### config.mk
export PLATFORM = asap7
export DESIGN_NAME = mips_fetch
export DESIGN_NICKNAME = d
export VERILOG_FILES = /design/src/rtl/mips_fetch.sv
export SDC_FILE = /design/constraint.sdc
export NUM_CORES = 1
export LEC_CHECK = 0
export ABC_AREA = 1
export BUFFER_PORTS_ARGS = -buffer_cell BUFx2_ASAP7_75t_R
export CORE_AREA = 3 3 23.1 15.3
export CORNER = TC
export CTS_BUF_LIST = BUFx4_ASAP7_75t_R
export CTS_CLUSTER_DIAMETER = 25
export DETAILED_ROUTE_END_ITERATION = 7
export DIE_AREA = 0 0 26.1 18.3
export MAX_ROUTING_LAYER = M5
export PLACE_DENSITY = 0.81
export RECOVER_POWER = 50
export SKIP_LAST_GASP = 1
export SYNTH_ARGS = -nofsm -noshare
export SYNTH_HDL_FRONTEND = slang
export SYNTH_SLANG_ARGS = --single-unit
### constraint.sdc
# times in ps, capacitances in fF
create_clock -name clk -period 645 [get_ports clk]
set_clock_uncertainty 15 [all_clocks]
set_input_delay 0 -clock clk [delete_from_list [all_inputs] [get_ports clk]]
set_output_delay 0 -clock clk [all_outputs]
set_load 10 [all_outputs]
### src/rtl/mips_fetch.sv
`default_nettype none
// +--------------------------------------------------------------------------+
// | mips_fetch : MIPS instruction-fetch stage (PC, IR, imem req/ack, next-PC) |
// | Optional: EXC_VECTOR_EN enables exception redirect and EPC capture.      |
// | Revision  : 1.0                                                          |
// +--------------------------------------------------------------------------+
module mips_fetch #(
  parameter logic [31:0] RESET_PC   = 32'h0040_0000,
  parameter logic [31:0] EXC_VECTOR = 32'h8000_0180
) (
  input  logic        clk,
  input  logic        reset,
  output logic        imem_req,
  output logic [29:0] imem_addr,
  input  logic        imem_ack,
  input  logic [31:0] imem_rdata,
  output logic [31:0] inst,
  output logic [5:0]  opcode,
  output logic [5:0]  funct,
  output logic        inst_valid,
  input  logic        inst_ready,
  input  logic [1:0]  control_type,
  input  logic [31:0] rs_data,
  input  logic        except,
  output logic [31:0] pc,
  output logic [31:0] epc,
  output logic [31:0] inst_count
);

  typedef enum logic [0:0] {
    S_REQ   = 1'b0,
    S_VALID = 1'b1
  } state_t;

  state_t      r_state;
  state_t      w_next_state;
  logic        r_started;
  logic [31:0] r_pc;
  logic [31:0] r_ir;
  logic [31:0] r_count;
  logic        w_req;
  logic        w_valid;
  logic        w_load_ir;
  logic        w_accept;
  logic [31:0] w_pc4;
  logic [31:0] w_br_off;
  logic [31:0] w_next_pc;

  always_ff @(posedge clk or negedge reset) begin
    if (!reset) begin
      r_state <= S_REQ;
    end else begin
      r_state <= w_next_state;
    end
  end

  // r_started keeps imem_req low until the first clock after reset release
  always_comb begin
    w_next_state = r_state;
    w_req        = 1'b0;
    w_valid      = 1'b0;
    w_load_ir    = 1'b0;
    w_accept     = 1'b0;
    case (r_state)
      S_REQ: begin
        w_req = r_started;
        if (r_started && imem_ack) begin
          w_load_ir    = 1'b1;
          w_next_state = S_VALID;
        end
      end
      S_VALID: begin
        w_valid = 1'b1;
        if (inst_ready) begin
          w_accept     = 1'b1;
          w_next_state = S_REQ;
        end
      end
      default: w_next_state = S_REQ;
    endcase
  end

  assign w_pc4    = r_pc + 32'd4;
  assign w_br_off = {{14{r_ir[15]}}, r_ir[15:0], 2'b00};

  always_comb begin
    w_next_pc = w_pc4;
    case (control_type)
      2'd0:    w_next_pc = w_pc4;
      2'd1:    w_next_pc = w_pc4 + w_br_off;
      2'd2:    w_next_pc = {w_pc4[31:28], r_ir[25:0], 2'b00};
      default: w_next_pc = {rs_data[31:2], 2'b00};
    endcase
`ifdef EXC_VECTOR_EN
    if (except) begin
      w_next_pc = EXC_VECTOR;
    end
`endif
  end

  always_ff @(posedge clk or negedge reset) begin
    if (!reset) begin
      r_started <= 1'b0;
      r_pc      <= RESET_PC;
      r_ir      <= 32'h0;
      r_count   <= 32'h0;
    end else begin
      r_started <= 1'b1;
      if (w_load_ir) begin
        r_ir <= imem_rdata;
      end
      if (w_accept) begin
        r_pc    <= w_next_pc;
        r_count <= r_count + 32'd1;
      end
    end
  end

`ifdef EXC_VECTOR_EN
  logic [31:0] r_epc;

  always_ff @(posedge clk or negedge reset) begin
    if (!reset) begin
      r_epc <= 32'h0;
    end else if (w_accept && except) begin
      r_epc <= r_pc;
    end
  end

  assign epc = r_epc;

  logic w_unused;
  assign w_unused = ^rs_data[1:0];
`else
  assign epc = 32'h0;

  logic w_unused;
  assign w_unused = ^{except, EXC_VECTOR, rs_data[1:0]};
`endif

  assign imem_req   = w_req;
  assign imem_addr  = r_pc[31:2];
  assign inst       = r_ir;
  assign opcode     = r_ir[31:26];
  assign funct      = r_ir[5:0];
  assign inst_valid = w_valid;
  assign pc         = r_pc;
  assign inst_count = r_count;

endmodule
`default_nettype wire
==> key figures, run 1 <==
Yosys
  – List of most frequent post-synthesis cells: 165 x INVx1, 161 x NOR2x1, 119 x NAND2x1, 104 x BUFx2, 96 x DFFASRHQNx1
  – Synth Instances: roughly 1100
  – Syn Area/Cell: 0.119 um2
  – Number of synthesis warnings: 1
  – Most area-consuming cells after synthesis: DFFASRHQNx1 27%, NOR2x1 10%, NAND2x1 7.7%
  – Largest area contributor in the netlist: DFFASRHQNx1
  – Post-Syn Area: roughly 140 um2
  – Yosys reg bits: 96
  – Most common cell in the netlist: INVx1
  – Yosys top cell area share: between 20 and 30%
  – Unique masters post-synth: 41
  – Synth Flop Type: DFFASRHQNx1
  – Seq/Total Area, Yosys: between 20% and 30%
  – Ys async rst share: 100%

Final layout
  – Share of layout cells above drive strength 1: between 40% and 50%
  – Fillcell total: 1098
  – Area grow syn2layout: 27.3%
  – Number of nets in the layout: between 1500 and 2000
  – Number of antenna diodes: 0

Routing
  – Wire per inst: around 2.5 um
  – Total iterations of the first detailed-routing run: 4
  – Final WL: roughly 4.4 mm
  – Vias: 12300
  – DR iter-0 viols: 239
  – Post-DRT Antenna Nets: 0
  – Vias per cell: ~7.1
  – # DRC: 0

Setup path
  – Crit path arrival time: between 500 and 600 ps
  – Reg2Reg Depth: 17
  – Data required time at the worst endpoint: slightly below 700 ps
  – Cell family with most CP delay: simple AND/OR/NAND/NOR gates
  – CP Cell Sequence: NOR2x2, NAND2x2, NOR2x2, NAND2x2, NOR2x1, INVx1, NAND2x1, XOR2x2, NOR2x1, NAND2x1, NOR2x1, NAND3x1, INVx1, NOR3x1, OAI21x1, AOI21x1, BUFx2
  – Crit. End Element: register
  – CP Launch Type: register
  – Slowest-stage cell, CP: DFFASRHQNx1
  – CP bufs+invs: 3
  – Crit. path cell count: 17
  – WS Path Type: reg -> reg
  – CP max FO: 6
  – Top cell by count, worst path: NOR2x1
  – R2r setup slk: 92 ps
  – Crit-path max cell delay: 88 ps

Clock tree
  – Resize count post-CTS: 0
  – CTS Sinks: 96
  – CTS tree: done
  – Root Driver: BUFx4
  – Clk buf depth: 2
  – CTS buffer count: 9
  – Clock Latency Late Sink: a little over 70 ps
  – H-tree depth: 3
  – Clock transition at path regs: between 30 and 40 ps

Min path
  – Min-Delay Path Class: in -> reg
  – WHS Path Cells: 7

Place
  – Post-DP HPWL: approximately 3.2 mm
  – Pre-CTS setup slack: 116 ps
  – Port Buf Inserts: roughly 200
  – GP Congestion: approximately 0.65

STA
  – Final worst path period share: between 80% and 90%
  – Fin Setup TNS: 0 ps
  – Setup violations, final: 0
  – Worst slew pin tran: around 240 ps
  – FMAX: approximately 1.8 GHz
  – Min setup slack post-route: 91.9 ps
  – RSZ-0062 raised after global routing: false
  – Final slew viol count: 0
  – Slew headroom: 26.2%
  – Min Tclk post-route: 553 ps
  – Hold Violations, Final: 0

Job
  – Max-cap violations: 0

Die
  – Initial core utilization: between 50% and 60%
  – Die Wd: 26.1 um
  – Row cnt: between 40 and 50
  – Die height: between 15 and 20 um
  – Die area: around 480 um2
  – Number of top-level pins: approximately 240
  – CORE AREA: between 200 and 250 um2

GRT
  – Largest net degree at the start of global routing: just over 50
  – Number of global-route vias before repair: approximately 11000
  – All-layer global routing usage: between 10% and 20%
  – GRT Residual Overflow: 0
  – First-pass GRT wire length: around 6.4 mm

Power and ir drop
  – Power Density: roughly 8400 nW/um2
  – Static Leak: approximately 120 nW
  – Peak VDD IR: about 2600 uV

Run status
  – Status: complete, no violations
## metrics by stage
| stage | hold WS (ps) | std cells | util [%] | area [um2] | total power [mW] |
|---|---|---|---|---|---|
| final | 1.14 | 1741 | 72.7 | 173 | 1.45 |
| after global routing | 1.09 | 1741 | 72.7 | 173 | 1.49 |
| after CTS | 0.392 | 1741 | 72.7 | 173 | 1.43 |
| after detailed placement | 9.98 | 1460 | 63.7 | 152 | 1.29 |
| after global placement | 9.62 | 1460 | 63.7 | 152 | 1.28 |
| after floorplan | -41.7 | 1268 | - | 142 | 1.16 |
## cells in the final DEF, fill, tap and decap left out, types with 4 or more instances in the layout
cell type and n:
AND3x1 15, NAND2x1 119, AOI21x1 65, NAND2x2 25, NOR2x1 161, OR4x1 7
OAI21x1 63, TIEHIx1 97, BUFx2 471, AND5x1 6, OA21x2 26, OA211x2 18
DFFASRHQNx1 96, AO21x1 55, INVx1 165, OR3x1 11, NOR2x2 17, XOR2x2 50
NOR3x1 18, BUFx3 6, TIELOx1 34, AOI22x1 17, AOI221x1 5, NAND3x1 18
INVx2 12, OR2x2 6, AND2x2 29, BUFx4 9, AND4x1 4
## worst min-delay path, delay by kind of cell
kind | cells | cell delay, ps
AO/OA/AOI/OAI | 3 | 42
buffers and inverters | 4 | 67
## final cells by class
cell class | instances | area, um2 | share of cell area [%]
clock buffers | 9 | 0.919 | 0.531
clock inverters | 7 | 1.30 | 0.750
inverters | 174 | 7.74 | 4.47
multi-input cells | 759 | 83.5 | 48.3
flip-flops and latches | 96 | 36.4 | 21.0
well taps | 88 | 2.57 | 1.48
tie cells | 131 | 5.73 | 3.31
repair buffers | 477 | 34.9 | 20.2
## final timing paths
| kind | startpoint | to |
|---|---|---|
| hold / removal | rs_data[24] | pc[24] |
| setup / recovery | pc[2] | pc[29] |
| max in group asynchronous | reset | pc[22] |
| setup reg to reg | pc[2] | pc[29] |
| hold reg to reg | pc[4] | pc[4] |
| min in group asynchronous | reset | inst_count[30] |
## metal layers
layer | track usage (%) | vias to the layer above | wire, um
M7 | - | - | 0
M6 | - | 0 | 0
M5 | 2.69 | 0 | 205
M4 | 5.09 | 225 | 742
M3 | 21.3 | 1241 | 2070
M2 | 22.9 | 6412 | 1350
M1 | - | 4442 | -
## report_power, final
group          total (mW)  leakage (nW)  internal (mW)  switching (mW)
logic                1.08           104          0.345           0.734
clock network       0.102          1.85         0.0317          0.0700
registers           0.269          17.0          0.205          0.0630
## kinds of logic (layout without fill, tap and decap cells)
group | count (synthesis) | count (layout) | share of synthesized area (%)
adders and majority gates | 3 | 3 | 0.343
AOI/OAI and AO/OA | 259 | 259 | 21.7
other | 2 | 131 | 0.0644
xor gates and xnor gates | 56 | 56 | 6.64
and+or+nand+nor | 441 | 441 | 32.8
DFF | 96 | 96 | 26.8
buffers and inverters | 282 | 667 | 11.7
## flip-flops by register name, summed over array words and instances, names as in the netlist
register and flops:
inst 32, pc 30, r_started 1, inst_count 32
r_state 1
## what timing repair did
action | CTS | global route
setup buffers | 0 | 0
hold buffers | 265 | 0
hold endpoints to repair | 111 | 0
Note: power is estimated with default switching activity, not from simulation.
==> run 2: changes to the inputs <==
ABC_AREA = unset   (was 1)
CORE_AREA = 3 3 23.2 15.4   (was 3 3 23.1 15.3)
DIE_AREA = 0 0 26.2 18.4   (was 0 0 26.1 18.3)
clock period = 560 ps   (was 645 ps; I/O delays follow)
==> run 2 against run 1 <==
Cell count decreased by 4.7%. Synthesized cell count decreased by 4.1%. Hold slack better by 1.7 ps. Critical path depth is 5 lower. Highest routed layer unchanged. Worst setup slack worse by 79 ps. The flow now finishes with violations (slew limit). Combinational power increased by 25%. Register-to-register slack got worse by 79 ps. Critical path type unchanged.
==> key figures, run 2 <==
Run status
  – Status: complete, but fails checks
  – Failing checks: slew limit

Min path
  – WHS Path Cells: 5 (-2)
  – Min-Delay Path Class: in -> reg
  – Worst-case hold path end point: pc[26]
  – HP Start: rs_data[26]

Setup path
  – CP Launch Type: register
  – CP max FO: 20 (+14)
  – R2r setup slk: 13 ps (-79 ps)
  – Data required time at the worst endpoint: 600 ps (-88 ps)
  – Reg-to-Reg Start: pc[3]
  – WS Path Type: reg -> reg
  – Worst R2R End: pc[28]
  – Reg2Reg Depth: 12 (-5)
  – Crit. End Element: register
  – Crit path arrival time: 587 ps (-8 ps)

STA
  – RSZ-0062 raised after global routing: false
  – Slew headroom: -50.4% (-77 points)
  – Worst slew pin tran: 481 ps (+245 ps)
  – FMAX: 1.83 GHz (+1.0%)
  – Final worst path period share: 97.7% (+12 points)
  – Min Tclk post-route: 547 ps (-5.72 ps)
  – Final slew viol count: 96 (+96)
  – Hold Violations, Final: 0 (unchanged)
  – Fin Setup TNS: 0 ps (unchanged)
  – Setup violations, final: 0 (unchanged)

Yosys
  – Yosys reg bits: 96 (unchanged)
  – Most area-consuming cells after synthesis: DFFASRHQNx1 27%, XNOR2x2 9.0%, BUFx2 7.4%
  – Seq/Total Area, Yosys: 26.5% (-0.24 points)
  – Post-Syn Area: 137 um2 (+0.90%)
  – Most common cell in the netlist: BUFx2
  – Number of synthesis warnings: 1 (unchanged)
  – Largest area contributor in the netlist: DFFASRHQNx1
  – Ys async rst share: 100% (unchanged)
  – Synth Instances: 1092 (-4.1%)
  – Unique masters post-synth: 44 (+7.3%)
  – Synth Flop Type: DFFASRHQNx1
  – Syn Area/Cell: 0.126 um2 (+5.2%)
  – Yosys top cell area share: 26.5% (-0.24 points)
  – List of most frequent post-synthesis cells: 139 x BUFx2, 118 x INVx1, 96 x AO21x1, 96 x DFFASRHQNx1, 77 x XNOR2x2

Clock tree
  – Clk buf depth: 2 (unchanged)
  – H-tree depth: 3 (unchanged)
  – CTS tree: done
  – Clock transition at path regs: 34 ps (-3 ps)
  – Clock Latency Late Sink: 72 ps (about the same)
  – Root Driver: BUFx4
  – CTS buffer count: 9 (unchanged)
  – CTS Sinks: 96 (unchanged)

Die
  – Initial core utilization: 56.0% (-1.1 points)
  – Die Wd: 26.2 um (+0.38%)
  – CORE AREA: 245 um2 (+2.8%)
  – Die height: 18.4 um (+0.55%)
  – Number of top-level pins: 243 (unchanged)
  – Die area: 482 um2 (+0.93%)
  – Row cnt: 45 (+2.3%)

Power and ir drop
  – Final Power: 1.77 mW (+22%)
  – Cell internal pwr: 0.795 mW (+37%)
  – Part of the power in combinational logic: 76.4% (+1.9 points)
  – Sw Share: 55.0% (-4.9 points)
  – Power Density: 10200 nW/um2 (+22%)
  – Power share of the clock group: 6.6% (-0.4 points)
  – Peak VDD IR: 3680 uV (+41%)
  – Flop pwr share: 17.0% (-1.5 points)
  – Sw power: 0.970 mW (+12%)
  – Static Leak: 126 nW (+2.1%)

Final layout
  – Most common cell after layout, fill and taps aside: BUFx2
  – Area grow syn2layout: 25.7%
  – Fillcell total: 1176 (+7.1%)
  – Number of antenna diodes: 0 (unchanged)
  – Most frequent cells in the layout: 441 x BUFx2, 119 x INVx1, 97 x TIEHIx1
  – Number of nets in the layout: 1637 (-4.8%)
  – Share of layout cells above drive strength 1: 49.0% (+7.5 points)

Place
  – Port Buf Inserts: 205 (unchanged)
  – Post-DP HPWL: 3.34 mm (+4.8%)
  – GP Congestion: 0.691 (+7.1%)

Routing
  – DR iter-0 viols: 336 (+41%)
  – Total iterations of the first detailed-routing run: 4 (unchanged)
  – # DRC: 0 (unchanged)
  – Vias: 12800 (+3.8%)
  – Final WL: 4.58 mm (+4.7%)
  – Wire per inst: 2.76 um (+9.8%)
  – Post-DRT Antenna Nets: 0 (unchanged)
  – Max layer used: M5
  – WL M2: 1.42 mm (+5.0%)
  – Vias per cell: 7.70 (+8.9%)
  – M3 WL: 2.10 mm (+1.4%)
  – M4 wire length: 868 um (+17%)

GRT
  – All-layer global routing usage: 14.4% (+0.49 points)
  – Number of global-route vias before repair: 11300 (+2.9%)
  – First-pass GRT wire length: 6.72 mm (+4.3%)
  – Largest net degree at the start of global routing: 96 (+88%)
  – GRT Residual Overflow: 0 (unchanged)

Job
  – Max-cap violations: 0 (unchanged)
## run 2: cell types whose count changed in the layout (fill, tap and decap cells not counted), moves of 25 or more
cell / previous run / this run
INVx1: 165 / 119
XNOR2x2: 3 / 77
AO21x1: 55 / 96
OAI21x1: 63 / 24
NAND2x2: 25 / 0
NAND2x1: 119 / 43
XOR2x2: 50 / 4
NOR2x1: 161 / 64
BUFx2: 471 / 441
OR3x1: 11 / 60
AOI21x1: 65 / 18
BUFx3: 6 / 35
## run 2: worst max path at each step
stage / start / endpoint / cells after the start
global route: pc[2] / pc[29] / 15
detailed placement: pc[2] / pc[29] / 14
finish: pc[3] / pc[28] / 12
CTS: pc[2] / pc[25] / 14
global placement: pc[2] / pc[29] / 14
floorplan: pc[3] / pc[29] / 15
## run 2: logic make-up (layout without fill, tap and decap cells)
| family | count (synthesis) | after routing | share of synthesized area (%) |
|---|---|---|---|
| DFF | 96 | 96 | 26.5 |
| buffers and inverters | 265 | 614 | 11.8 |
| and+or+nand+nor | 327 | 327 | 22.5 |
| other | 2 | 131 | 0.0638 |
| xor gates and xnor gates | 84 | 84 | 9.86 |
| AOI/OAI and AO/OA | 312 | 312 | 28.7 |
| adders and majority gates | 6 | 6 | 0.627 |
## run 2: per-stage QoR
stage / hold WS [ps] / instances / setup WS (ps) / utilization, % / instance area (um2)
global placement: -23.2 / 1410 / 12.7 / 62.6 / 153
floorplan: -41.7 / 1221 / 42.0 / - / 143
CTS: 0.363 / 1658 / 9.21 / 70.4 / 172
finish: 2.84 / 1660 / 12.6 / 70.4 / 172
global route: 1.31 / 1660 / 2.33 / 70.4 / 172
detailed placement: -23.2 / 1410 / 2.46 / 62.6 / 153
## run 2: metal layers
metal  up-vias  track usage, %
M3        1389            21.5
M4         200            6.15
M6           0               -
M1        4506               -
M7           -               -
M5           0            2.54
M2        6694            23.8
## run 2: cell type report
class,count,area [um2],share of cell area (%)
clock buffer,9,0.919,0.533
clock inverter,7,1.27,0.736
inverter,119,5.21,3.02
multi-input combinational,729,84.5,49.1
sequential,96,36.4,21.1
tap,90,2.62,1.52
tie,131,5.73,3.32
timing repair buffer,479,35.6,20.7
## run 2: timing repair
| action | in CTS | in global routing |
|---|---|---|
| endpoints found under the hold margin | 158 | 1 |
| cloned | 0 | 0 |
| resized for setup | 0 | 1 |
| pin swaps | 0 | 0 |
| setup endpoints to repair | 2 | 8 |
| setup buffers | 2 | 1 |
| hold buffers | 230 | 1 |
## run 2: critical path: stages (launching register included)
cell         delay, ps
DFFASRHQNx1         71
OR4x1               48
BUFx3               43
NOR3x1              27
BUFx3               39
AND3x1              58
AO22x1              44
OR4x1               31
AO211x2             34
OA31x2              29
OA211x2             34
XNOR2x1             24
AO22x2              23
## run 2: power by group through the flow
stage | clock [mW] | combinational, mW | sequential, mW
floorplan | 0 | 1.13 | 0.280
global placement | 0 | 1.28 | 0.303
detailed placement | 0 | 1.28 | 0.304
CTS | 0.117 | 1.33 | 0.298
global route | 0.122 | 1.39 | 0.302
finish | 0.117 | 1.35 | 0.300
